`config.mk`:
```
export PLATFORM = asap7
export DESIGN_NAME = mkio_word_decoder
export DESIGN_NICKNAME = d
export VERILOG_FILES = /design/src/rtl/mkio_word_decoder.sv
export SDC_FILE = /design/constraint.sdc
export NUM_CORES = 1
export LEC_CHECK = 0
export BUFFER_PORTS_ARGS = -buffer_cell BUFx2_ASAP7_75t_R
export CAP_MARGIN = 20
export CORE_MARGIN = 2.5
export CORE_UTILIZATION = 57
export CORNER = BC
export CTS_CLUSTER_DIAMETER = 10
export DETAILED_ROUTE_END_ITERATION = 16
export PLACE_DENSITY = 0.8
export SLEW_MARGIN = 15
export SYNTH_ARGS = -nofsm -noshare
export SYNTH_HDL_FRONTEND = slang
export SYNTH_SLANG_ARGS = --single-unit
```
`constraint.sdc`:
```
# times in ps, capacitances in fF
create_clock -name clk -period 310 [get_ports clk]
set_input_delay 62 -clock clk [delete_from_list [all_inputs] [get_ports clk]]
set_output_delay 62 -clock clk [all_outputs]
set_load 1 [all_outputs]
```
`src/rtl/mkio_word_decoder.sv`:
```
// Manchester-II receive decoder for one MIL-STD-1553B channel: qualifies the
// 3-bit-time sync, recovers 16 data bits plus odd parity, strobes one word per frame.
module mkio_word_decoder #(
   parameter int CLK_PER_HALF = 16,
   parameter int TOL          = 4,
   parameter int CNT_W        = 8
) (
   input  logic        clk,
   input  logic        reset,
   input  logic        DI1,
   input  logic        DI0,
   output logic [15:0] rx_data,
   output logic        rx_cmd,
   output logic        rx_valid,
   output logic        rx_manch_err,
   output logic        rx_par_err,
   output logic        rx_busy
);

   localparam logic [CNT_W-1:0] H        = CNT_W'(CLK_PER_HALF);
   localparam logic [CNT_W-1:0] SAMP_1   = CNT_W'(CLK_PER_HALF / 2);
   localparam logic [CNT_W-1:0] SAMP_3   = CNT_W'(3 * CLK_PER_HALF / 2);
   localparam logic [CNT_W-1:0] SAMP_5   = CNT_W'(5 * CLK_PER_HALF / 2);
   localparam logic [CNT_W-1:0] SYNC_END = CNT_W'(3 * CLK_PER_HALF - 1);
   localparam logic [CNT_W-1:0] BIT_END  = CNT_W'(2 * CLK_PER_HALF - 1);
   localparam logic [CNT_W-1:0] RUN_MIN  = CNT_W'(3 * CLK_PER_HALF - TOL);
   localparam logic [CNT_W-1:0] RUN_MAX  = CNT_W'(4 * CLK_PER_HALF + TOL);
   localparam logic [CNT_W-1:0] WIN_LO   = CNT_W'(CLK_PER_HALF - TOL);
   localparam logic [CNT_W-1:0] WIN_HI   = CNT_W'(CLK_PER_HALF + TOL);

   typedef enum logic [1:0] {S_HUNT, S_SYNC2, S_DATA, S_DONE} state_t;

   // Bit 1 carries DI1, bit 0 carries DI0; the extra delayed stage gives the
   // pre-change value used by every sample point.
   logic [1:0] di_meta_reg, di_sync_reg, di_dly_reg;
   logic       lvl_s, act_s, lvl_d, act_d, edge_s;

   state_t           state_reg, state_next;
   logic [CNT_W-1:0] run_reg, run_next;
   logic [CNT_W-1:0] phase_reg, phase_next;
   logic [4:0]       bit_idx_reg, bit_idx_next;
   logic             pol_reg, pol_next;
   logic [15:0]      data_reg, data_next;
   logic             samp_a_reg, samp_a_next;
   logic             manch_reg, manch_next;
   logic [15:0]      rx_data_reg, rx_data_next;
   logic             rx_cmd_reg, rx_cmd_next;
   logic             rx_valid_reg, rx_valid_next;
   logic             rx_manch_reg, rx_manch_next;
   logic             rx_par_reg, rx_par_next;
   logic             rx_busy_reg, rx_busy_next;

   assign lvl_s  = di_sync_reg[1];
   assign act_s  = di_sync_reg[1] ^ di_sync_reg[0];
   assign lvl_d  = di_dly_reg[1];
   assign act_d  = di_dly_reg[1] ^ di_dly_reg[0];
   assign edge_s = act_s && (lvl_s != lvl_d);

   always_comb begin
      state_next    = state_reg;
      run_next      = run_reg;
      phase_next    = phase_reg;
      bit_idx_next  = bit_idx_reg;
      pol_next      = pol_reg;
      data_next     = data_reg;
      samp_a_next   = samp_a_reg;
      manch_next    = manch_reg;
      rx_data_next  = rx_data_reg;
      rx_cmd_next   = rx_cmd_reg;
      rx_valid_next = 1'b0;
      rx_manch_next = rx_manch_reg;
      rx_par_next   = rx_par_reg;
      rx_busy_next  = rx_busy_reg;
      case (state_reg)
         S_HUNT: begin
            if (!act_s) begin
               run_next = '0;
            end else if (edge_s) begin
               run_next = CNT_W'(1);
               // A long enough run ending in a level change is the sync mid-edge.
               if (run_reg >= RUN_MIN && run_reg <= RUN_MAX) begin
                  pol_next     = lvl_d;
                  phase_next   = '0;
                  manch_next   = 1'b0;
                  rx_busy_next = 1'b1;
                  state_next   = S_SYNC2;
               end
            end else if (run_reg != '1) begin
               run_next = run_reg + CNT_W'(1);
            end
         end
         S_SYNC2: begin
            phase_next = phase_reg + CNT_W'(1);
            if ((phase_reg == SAMP_1 || phase_reg == SAMP_3 || phase_reg == SAMP_5) &&
                !(act_d && (lvl_d == ~pol_reg))) begin
               run_next     = '0;
               rx_busy_next = 1'b0;
               state_next   = S_HUNT;
            end else if (phase_reg == SYNC_END) begin
               phase_next   = '0;
               bit_idx_next = 5'd16;
               state_next   = S_DATA;
            end
         end
         S_DATA: begin
            phase_next = phase_reg + CNT_W'(1);
            if (edge_s && phase_reg >= WIN_LO && phase_reg <= WIN_HI)
               phase_next = H;
            if (phase_reg == SAMP_1) begin
               samp_a_next = lvl_d;
               if (!act_d)
                  manch_next = 1'b1;
            end
            if (phase_reg == SAMP_3) begin
               if (!act_d || (lvl_d == samp_a_reg))
                  manch_next = 1'b1;
               // Index 0 is the parity bit; the word completes on its second sample.
               if (bit_idx_reg == 5'd0) begin
                  rx_data_next  = data_reg;
                  rx_cmd_next   = pol_reg;
                  rx_manch_next = manch_next;
                  rx_par_next   = ~(^data_reg ^ samp_a_reg);
                  rx_valid_next = 1'b1;
                  rx_busy_next  = 1'b0;
                  state_next    = S_DONE;
               end
            end
            if (phase_reg == BIT_END) begin
               phase_next   = '0;
               data_next    = {data_reg[14:0], samp_a_reg};
               bit_idx_next = bit_idx_reg - 5'd1;
            end
         end
         S_DONE: begin
            run_next   = '0;
            state_next = S_HUNT;
         end
         default: state_next = S_HUNT;
      endcase
   end

   always_ff @(posedge clk) begin
      if (!reset) begin
         di_meta_reg  <= '0;
         di_sync_reg  <= '0;
         di_dly_reg   <= '0;
         state_reg    <= S_HUNT;
         run_reg      <= '0;
         phase_reg    <= '0;
         bit_idx_reg  <= '0;
         pol_reg      <= 1'b0;
         data_reg     <= '0;
         samp_a_reg   <= 1'b0;
         manch_reg    <= 1'b0;
         rx_data_reg  <= '0;
         rx_cmd_reg   <= 1'b0;
         rx_valid_reg <= 1'b0;
         rx_manch_reg <= 1'b0;
         rx_par_reg   <= 1'b0;
         rx_busy_reg  <= 1'b0;
      end else begin
         di_meta_reg  <= {DI1, DI0};
         di_sync_reg  <= di_meta_reg;
         di_dly_reg   <= di_sync_reg;
         state_reg    <= state_next;
         run_reg      <= run_next;
         phase_reg    <= phase_next;
         bit_idx_reg  <= bit_idx_next;
         pol_reg      <= pol_next;
         data_reg     <= data_next;
         samp_a_reg   <= samp_a_next;
         manch_reg    <= manch_next;
         rx_data_reg  <= rx_data_next;
         rx_cmd_reg   <= rx_cmd_next;
         rx_valid_reg <= rx_valid_next;
         rx_manch_reg <= rx_manch_next;
         rx_par_reg   <= rx_par_next;
         rx_busy_reg  <= rx_busy_next;
      end
   end

   assign rx_data      = rx_data_reg;
   assign rx_cmd       = rx_cmd_reg;
   assign rx_valid     = rx_valid_reg;
   assign rx_manch_err = rx_manch_reg;
   assign rx_par_err   = rx_par_reg;
   assign rx_busy      = rx_busy_reg;

endmodule

```
After elaboration in Yosys (flattened, before gate mapping). Index checks and enable logic that the tools add are counted.

Bitwise logic cells: 5. Multiplexer cells: 41. Divide/modulo/power cells: 0. Equality and inequality tests: 23. Reduce and logical (&&, ||, !) cells: 29. Magnitude comparators: 4. Multiply operators: 0. Shifts and indexed selects: 0. $add $sub $neg: 3.

Operators with widths (number): 2-to-1 mux 8 bit (11); one-hot mux 8 bit (3 select lines) (2); inequality test 2 bit (second input constant) (9); adder 8 x 1 -> 8 bit (second input constant) (2); equality test 8 x 5 -> 1 bit (second input constant) (2); equality test 8 x 6 -> 1 bit (second input constant) (2); AND reduction 4 bit (4); parity 16 bit (1); 2-to-1 mux 5 bit (3); 2-to-1 mux 1 bit (14); 2-to-1 mux 2 bit (7); one-hot mux 5 bit (2 select lines) (1); AND reduction 3 bit (3); equality test 8 x 4 -> 1 bit (second input constant) (1); greater-or-equal comparator 8 x 4 -> 1 bit (second input constant) (1); greater-or-equal comparator 8 x 6 -> 1 bit (second input constant) (1); <= comparator 8 x 5 -> 1 bit (second input constant) (1); <= comparator 8 x 7 -> 1 bit (second input constant) (1); inequality test 8 bit (second input constant) (1); one-hot mux 2 bit (4 select lines) (1); AND reduction 7 bit (1); logical AND 1 bit (6); AND reduction 6 bit (1); nonzero test 3 bit (2); other kinds (17) (27).

Register bits: 69. Bits in latches: 0. Memory bits (writable): 0. Word-level logic and storage cells: 122. Input bits: 4. Memory bits (read-only): 0. Output and inout bits: 21. Memories: 0.

Longest topological paths before layout. Gate-level depths: netlist (run 1).

Depth in word-level cells: 7. Depth in mapped cells: 9. Gate-level depth less buffers: 6.

Worst setup path before layout (run 1). OpenSTA, ideal clock, no wires.

Path type: reg2reg. From: reg phase_reg[1]. To: reg run_reg[4]. Clock period less this slack: 216.6 ps. Data required time: 294.8 ps. Path buffers: 1. Arrival time: 201.4 ps. Path slack: 93.4 ps. Cell stages (with the launch flop): 8. Library setup time: 15.2 ps. Cell sequence: DFFHQNx1 NAND2x1 OR5x1 OA31x2 OR3x2 BUFx6f NOR3x1 OA211x2.

Word-level cells in the longest chain between the ends: 6. Elaborated cells between the ends (all ways): 8. Those cells by class: eq/ne: 4; reduce/logical: 4.

RTL lines: start: declaration (line 40) `logic [CNT_W-1:0] phase_reg, phase_next;`; start signal: assignment (line 167) `phase_reg <= phase_next;`; equality test 8 x 4 -> 1 bit or equality test 8 x 5 -> 1 bit (tied branches) (line 94) `if ((phase_reg == SAMP_1 || phase_reg == SAMP_3 || phase_reg == SAMP_5) &&`; logical OR 1 bit (line 94); logical OR 1 bit * (line 94); logical AND 1 bit * (line 94); inequality test 2 bit (no source line) *; AND reduction 3 bit (no source line) *; end signal: assignment (line 166) `run_reg <= run_next;`; end: declaration (line 39) `logic [CNT_W-1:0] run_reg, run_next;`.

Mark *: on every way between the ends. The rest lies on a longest branch, timed or not. A chain may end at the register's enable or synchronous reset.

Final worst setup path (run 1).
From: reg phase_reg[5]. To: reg rx_data_reg[4] (netlist: rx_data[4]).

Word-level cells in the longest chain between the ends: 2.

RTL lines: equality test 8 x 5 -> 1 bit (line 114) `if (phase_reg == SAMP_3) begin`; AND reduction 3 bit (no source line); end signal: assignment (line 173) `rx_data_reg <= rx_data_next;`; end: declaration (line 46) `logic [15:0] rx_data_reg, rx_data_next;`.

No other way between the ends.

==> results of run 1 <==
routing by layer:
layer | vias to the layer above | routed length [µm]
M1 | 1372 | -
M2 | 1771 | 348
M3 | 137 | 401
M4 | 28 | 57
M5 | 0 | 19
M6 | 0 | 0
M7 | - | 0
synth_stat cells:
cell	n
AND2x2	15
AND2x4	1
AND3x1	15
AND4x1	7
AND5x1	1
AO21x1	11
AO221x1	1
AO22x1	1
AO32x1	2
AOI211x1	1
AOI21x1	4
AOI221x1	1
BUFx2	13
BUFx3	5
BUFx4f	1
BUFx6f	3
DFFHQNx1	69
INVx1	61
NAND2x1	42
NAND3x1	1
NOR2x1	13
NOR3x1	4
OA211x2	48
OA21x2	16
OA22x2	1
OA31x2	2
OAI21x1	9
OR2x2	9
OR3x1	11
OR3x2	1
OR4x1	4
OR4x2	1
OR5x1	4
XNOR2x2	18
XOR2x2	1
power by group through the flow:
stage / Sequential, mW / Clock [mW] / Combinational [mW]
final: 0.336 / 0.234 / 0.0130
after global routing: 0.336 / 0.246 / 0.0137
after CTS: 0.336 / 0.236 / 0.0132
after detailed placement: 0.350 / 0 / 0.0132
after global placement: 0.349 / 0 / 0.0130
after floorplan: 0.349 / 0 / 0.0128
cells by family after synthesis:
group	count (synthesis)
buffers and inverters	83
xor gates and xnor gates	19
AOI/OAI and AO/OA	97
DFF	69
and+or+nand+nor	129
layout make-up:
class,count,area [µm²]
tap,68,1.98
sequential,69,20.1
clock inverter,5,0.496
multi-input combinational,245,26.3
clock buffer,11,1.12
inverter,61,2.67
timing repair buffer,27,2.01
fill,458,31.6
critical path, delay by kind of cell, from the launching register on:
| family | cells | cell delay, ps |
|---|---|---|
| AND/OR/NAND/NOR | 5 | 145 |
| flip-flops | 1 | 59 |
| AO/OA/AOI/OAI | 1 | 22 |
final timing paths:
| path | startpoint | slack [ps] | endpoint | cells after the start |
|---|---|---|---|---|
| max reg2reg | phase_reg[5] | 63 | rx_data[4] | 6 |
| min | DI1 | 24 | di_meta_reg[1] | 2 |
| max | phase_reg[5] | 63 | rx_data[4] | 6 |
| min reg2reg | di_meta_reg[0] | 34 | di_sync_reg[0] | 1 |
stage by stage:
stage	instance area [µm²]	util, %	cells	total power [mW]
floorplan	51.0	-	397	0.361
global placement	53.1	61.5	470	0.362
detailed placement	53.1	61.5	470	0.363
CTS	54.7	63.4	486	0.585
global route	54.7	63.4	486	0.596
finish	54.7	63.4	486	0.583
==> results.toml, run 1 <==
[timing]
slew_violations = 0
tightest_slew_ps = 120
setup_viol_count_final = 0
relSlewSlack_pct = 62.4
hold-worst-slack_ps = 24.0
rsz0062_at_grt = "no"
hold_viol_final = 0
timing.final.ws_setup_ps = 63.1
setup_tns_ps = 0
skew_ps = 4.65
max_freq_mhz = 4050
period_needed_ps = 247
timing.final.crit_share_pct = 79.6

[synth]
synth_xor_area_share_pct = 5.97
synthSimpleGateAreaFrac_pct = 23.6
synth.net_count = 401
synth_compound_area_share_pct = 21.9
ys_ff_latch = 69
ys.warnings.count = 1
synth_fa_ha_area_share_pct = 0
syn_avg_cell_area_um2 = 0.129
synth.top_cell.area_share_pct = 39.4
synth_comb_area_leader = "simple AND/OR/NAND/NOR gates"
syn-instance-count = 397
yosys-top-cells-area = "DFFHQNx1, OA211x2, NAND2x1"
yosys.area.top_type = "DFFHQNx1"
synth_cell_type_count = 35
netlist_area_um2 = 51.0
yosysSeqAreaShare_pct = 39.4

[grt]
grt-ovfl-total = 0
grt_use_m4_pct = 1.50
grt-busiest-layer = "M2"
grt_usage_pct = 4.78
grt_max_degree = 39
grtUsagem2_pct = 11.1
grt_pass1_vias = 2976
grt_pass1_wl_mm = 1.36
grt.m3_usage_pct = 9.19

[power_and_ir_drop]
p_clk_share_pct = 40.2
max-vdd-ir-drop_mv = 2.55
powerDensity_nw_per_um2 = 10700
power.switching_mw = 0.148
netSwitchingFraction_pct = 25.4
seqPwrFrac_pct = 57.6
combPwrFrac_pct = 2.2
p_int_mw = 0.435
p_leak_nw = 37.8

[detailed_routing]
num_vias = 3308
avgRoutedWirePerCell_um = 1.70
firstDrtPassIters = 4
route.antenna.remaining_nets = 0
drt_wl_total_um = 827
drtIter0Drc = 160
vias_per_cell = 6.81
drc = 0

[finish]
syn_to_final_growth_pct = 7.20
final_common_cell = "DFFHQNx1"
final_nets = 417
num_antenna_cells = 0
drive_above_1_share_pct = 37.3
layout_common_cells = "DFFHQNx1, INVx1, OA211x2"

[cts]
cts_root_buffer = "BUFx2"
cts_resized = 0
ctsHoldBuffers = 0
cts_buffers = 9
cts_buffer_depth = 2
cts.clk_slew.worst_paths_ps = 28
cts_setup_buffers = 0
cts_tree = "built"
cts_max_level = 3
clock_latency_ps = 48
tritoncts_num_sinks = 69

[worst_setup_path]
path_max_fanout = 38
cp.arrival_ps = 285
critPathSlowestCell = "DFFHQNx1"
startpoint_type = "flip-flop"
worstPathRequired_ps = 349
worst-setup-path-type = "flip-flop to flip-flop"
slowest_delay_ps = 59
path_cells = "NAND3x1 > NOR2x1 > AND4x1 > AND2x2 > NAND2x1 > OA211x2"
cp-end-kind = "flip-flop"

[floorplan]
core-area_um2 = 86.3
ios = 25
dieWidth_um = 14.5
fp.dieArea_um2 = 209
initial_utilization_pct = 59.1
die_h_um = 14.5
rows = 34

[placement]
dp_hpwl_um = 595
place_ws_ps = 63.9
routabilityCongestion = 0.578
port_buffers = 24

[flow_run]
drv_cap = 0

[run_status]
status = "complete, no violations"

[worst_hold_path]
hold_path_class = "input port to flip-flop"
No activity file was read; power rests on OpenSTA's default activity.
==> inputs of run 2 (changes only) <==
Clock period 310 ps to 243 ps, I/O delays scaled along.
==> results.toml, run 2 (same netlist as run 1, synthesis figures left out) <==
[run_status]
status = "complete, no violations"

[timing]
period_needed_ps = 228
setup_tns_ps = 0
timing.final.crit_share_pct = 93.6
tightest_slew_ps = 86.1
max_freq_mhz = 4390
hold_viol_final = 0
setup_viol_count_final = 0
relSlewSlack_pct = 73.1
slew_violations = 0
skew_ps = 5.32
rsz0062_at_grt = "no"

[detailed_routing]
firstDrtPassIters = 4
wl_m3_um = 409
drc = 0
wl_m4_um = 69
drt_wl_total_um = 826
route.antenna.remaining_nets = 0
drt-m2-wl_um = 328
drtIter0Drc = 75
vias_per_cell = 6.78
num_vias = 3329
avgRoutedWirePerCell_um = 1.68

[floorplan]
dieWidth_um = 14.5
core-area_um2 = 86.3
rows = 34
fp.dieArea_um2 = 209
initial_utilization_pct = 59.1
ios = 25
die_h_um = 14.5

[worst_setup_path]
cp.arrival_ps = 265
startpoint_type = "flip-flop"
cp-end-kind = "flip-flop"
worstPathRequired_ps = 281
worst-setup-path-type = "flip-flop to flip-flop"
path_max_fanout = 38

[grt]
grt-ovfl-total = 0
grt_max_degree = 39
grt_usage_pct = 4.86
grt_pass1_vias = 3063
grt_pass1_wl_mm = 1.37

[cts]
cts_max_level = 3
clock_latency_ps = 47
cts_buffers = 9
cts_buffer_depth = 2
cts_resized = 0
cts.clk_slew.worst_paths_ps = 26
ctsHoldBuffers = 0
tritoncts_num_sinks = 69
cts_setup_buffers = 0
cts_tree = "built"
cts_root_buffer = "BUFx2"

[finish]
layout_common_cells = "DFFHQNx1, INVx1, OA211x2"
syn_to_final_growth_pct = 8.83
fin_cells = 491
final_nets = 422
drive_above_1_share_pct = 38.1
final_common_cell = "DFFHQNx1"
num_antenna_cells = 0
fillCellCount = 464

[placement]
numPlacedInstances = 475
port_buffers = 24
dp_hpwl_um = 614
routabilityCongestion = 0.574

[power_and_ir_drop]
p_total_mw = 0.783
powerDensity_nw_per_um2 = 14100
p_leak_nw = 39.0
max-vdd-ir-drop_mv = 4.40

[worst_hold_path]
hold_path_class = "input port to flip-flop"

[flow_run]
drv_cap = 0
[run 2: metrics by stage]
| step | worst slack (ps) | hold WS (ps) | util [%] | instance area [µm²] |
|---|---|---|---|---|
| 6_report | 15.4 | 12.5 | 64.4 | 55.5 |
| 5_1_grt | 7.11 | 9.51 | 64.4 | 55.5 |
| 4_1_cts | 18.4 | 11.3 | 64.4 | 55.5 |
| 3_5_place_dp | 12.8 | 33.7 | 62.2 | 53.6 |
| 3_3_place_gp | 17.5 | 33.0 | 62.2 | 53.6 |
| 2_1_floorplan | 26.4 | 32.8 | - | 51.0 |
[run 2: worst paths after layout]
kind,from,to,slack [ps],depth (start not counted)
worst max-delay path,phase_reg[6],rx_manch_err,15,7
worst max register to register,phase_reg[6],rx_manch_err,15,7
worst min-delay path,DI0,di_meta_reg[0],12,2
worst min register to register,di_meta_reg[1],di_sync_reg[1],34,1
[run 2: worst max-delay path, cell delays in order, from the launching register on]
cell and delay [ps]:
DFFHQNx1 54, NAND3x1 32, NOR2x1 22, AND4x1 20, AND2x2 16, BUFx6f 21
NAND2x1 18, OA211x2 21
[run 2: where the power goes]
group | total [mW] | internal [mW] | switching [mW]
combinational | 0.0179 | 0.00686 | 0.0110
clock | 0.337 | 0.181 | 0.156
sequential | 0.428 | 0.426 | 0.00183
total | 0.783 | 0.615 | 0.168
[run 2: area by class of cell]
cell class / count / area (µm²) / area share, %
repair buffers: 32 / 2.57 / 4.62
clock inverters: 1 / 0.0729 / 0.131
inverters: 61 / 2.67 / 4.81
clock buffers: 15 / 1.82 / 3.28
flip-flops and latches: 69 / 20.1 / 36.2
multi-input cells: 245 / 26.3 / 47.3
well taps: 68 / 1.98 / 3.57
[run 2: layer usage]
metal / GRT usage, % / share of wire, %
M3: 9.79 / 50
M6: 0 / 0
M5: 1.09 / 2.3
M4: 2.06 / 8.4
M2: 10.6 / 40
M7: 0 / 0
==> inputs of run 3 (changes only) <==
Settings changed: HOLD_SLACK_MARGIN set to 15.0.
==> results.toml, run 3 (same netlist as run 1, synthesis figures left out) <==
[worst_setup_path]
r2r_end = "rx_manch_err"
r2r-start = "phase_reg[6]"
crit_family = "simple AND/OR/NAND/NOR gates"
cp-end-kind = "flip-flop"
path_cells = "NAND3x1 > NOR2x1 > AND4x1 > AND2x2 > BUFx6f > NAND2x1 > OA211x2"
cp.arrival_ps = 265
critPathSlowestCell = "DFFHQNx1"
worstPathRequired_ps = 281
worst-setup-path-type = "flip-flop to flip-flop"
path_max_fanout = 38
slowest_delay_ps = 54
startpoint_type = "flip-flop"
ff2ff_setup_slack_ps = 16
crit_buf_inv = 1
rr_worst_depth = 7

[detailed_routing]
route.antenna.remaining_nets = 0
drtIter0Drc = 100
drt_wl_total_um = 830
avgRoutedWirePerCell_um = 1.68
wl_m4_um = 70
vias_per_cell = 6.76
firstDrtPassIters = 4
drt-m2-wl_um = 330
num_vias = 3332
wl_m3_um = 412
drc = 0

[worst_hold_path]
hold_end = "di_meta_reg[0]"
hold_path_depth = 3
hold_path_class = "input port to flip-flop"
min-delay-start = "DI0"

[finish]
final_common_cell = "DFFHQNx1"
num_antenna_cells = 0
layout_common_cells = "DFFHQNx1, INVx1, OA211x2"
final_nets = 424
syn_to_final_growth_pct = 9.12
final_util_pct = 64.5
drive_above_1_share_pct = 38.4

[timing]
tightest_slew_ps = 86.0
rsz0062_at_grt = "no"
hold_viol_final = 0
max_freq_mhz = 4410
setup_viol_count_final = 0
slew_violations = 0
setup_tns_ps = 0
skew_ps = 5.42
period_needed_ps = 227
relSlewSlack_pct = 73.1
timing.final.crit_share_pct = 93.3

[grt]
grt_pass1_wl_mm = 1.38
grt_max_degree = 39
grt-ovfl-total = 0
grt_usage_pct = 4.87
grt_pass1_vias = 3074

[floorplan]
initial_utilization_pct = 59.1
ios = 25
die_h_um = 14.5
fp.dieArea_um2 = 209
rows = 34
core-area_um2 = 86.3
dieWidth_um = 14.5

[placement]
dp_hpwl_um = 614
routabilityCongestion = 0.574
port_buffers = 24

[flow_run]
drv_cap = 0

[cts]
ctsHoldBuffers = 2
cts_resized = 0
cts_setup_buffers = 0
cts.clk_slew.worst_paths_ps = 26
cts_buffer_depth = 2
tritoncts_num_sinks = 69
cts_tree = "built"
cts_buffers = 9
cts_root_buffer = "BUFx2"
cts_max_level = 3
clock_latency_ps = 47

[run_status]
status = "complete, no violations"

[power_and_ir_drop]
powerDensity_nw_per_um2 = 14100
max-vdd-ir-drop_mv = 4.40
p_leak_nw = 39.1
## run 3: per-layer routing
metal,global-route usage [%],share of wire (%),up-vias
M1,-,-,1386
M2,10.6,40,1777
M3,9.84,50,148
M4,2.04,8.4,21
M5,1.09,1.9,0
M6,0,0,0
M7,0,0,-
## run 3: where the power goes
| part | internal [mW] | switching, mW |
|---|---|---|
| clock network | 0.181 | 0.155 |
| logic | 0.00739 | 0.0112 |
| registers | 0.426 | 0.00183 |
## run 3: worst max path at each step
stage / start / slack, ps / end / cells past startpoint
finish: phase_reg[6] / 16 / rx_manch_err / 7
global route: phase_reg[6] / 7 / rx_manch_err / 7
CTS: phase_reg[1] / 18 / run_reg[5] / 6
detailed placement: phase_reg[1] / 13 / run_reg[5] / 6
global placement: phase_reg[1] / 17 / run_reg[5] / 6
floorplan: phase_reg[1] / 26 / run_reg[4] / 7
## run 3: metrics by stage
step	setup slack (ps)	instance area [µm²]	total power, mW	std cells	hold WS (ps)
after CTS	18.4	55.7	0.785	493	23.1
after floorplan	26.4	51.0	0.461	397	32.8
after global placement	17.5	53.6	0.463	475	33.0
after detailed placement	12.8	53.6	0.463	475	33.7
after global routing	7.11	55.7	0.802	493	21.8
final	16.2	55.7	0.784	493	24.3
## run 3: worst min-delay path, delay by kind of cell
kind / cells / cell delay (ps)
buf+inv: 2 / 22
simple gates: 1 / 13
## run 3: final cells by class
cell class	instances	area (µm²)
tap	68	1.98
timing repair buffer	34	2.71
sequential	69	20.1
clock inverter	1	0.0729
inverter	61	2.67
fill	461	30.6
clock buffer	15	1.82
multi-input combinational	245	26.3
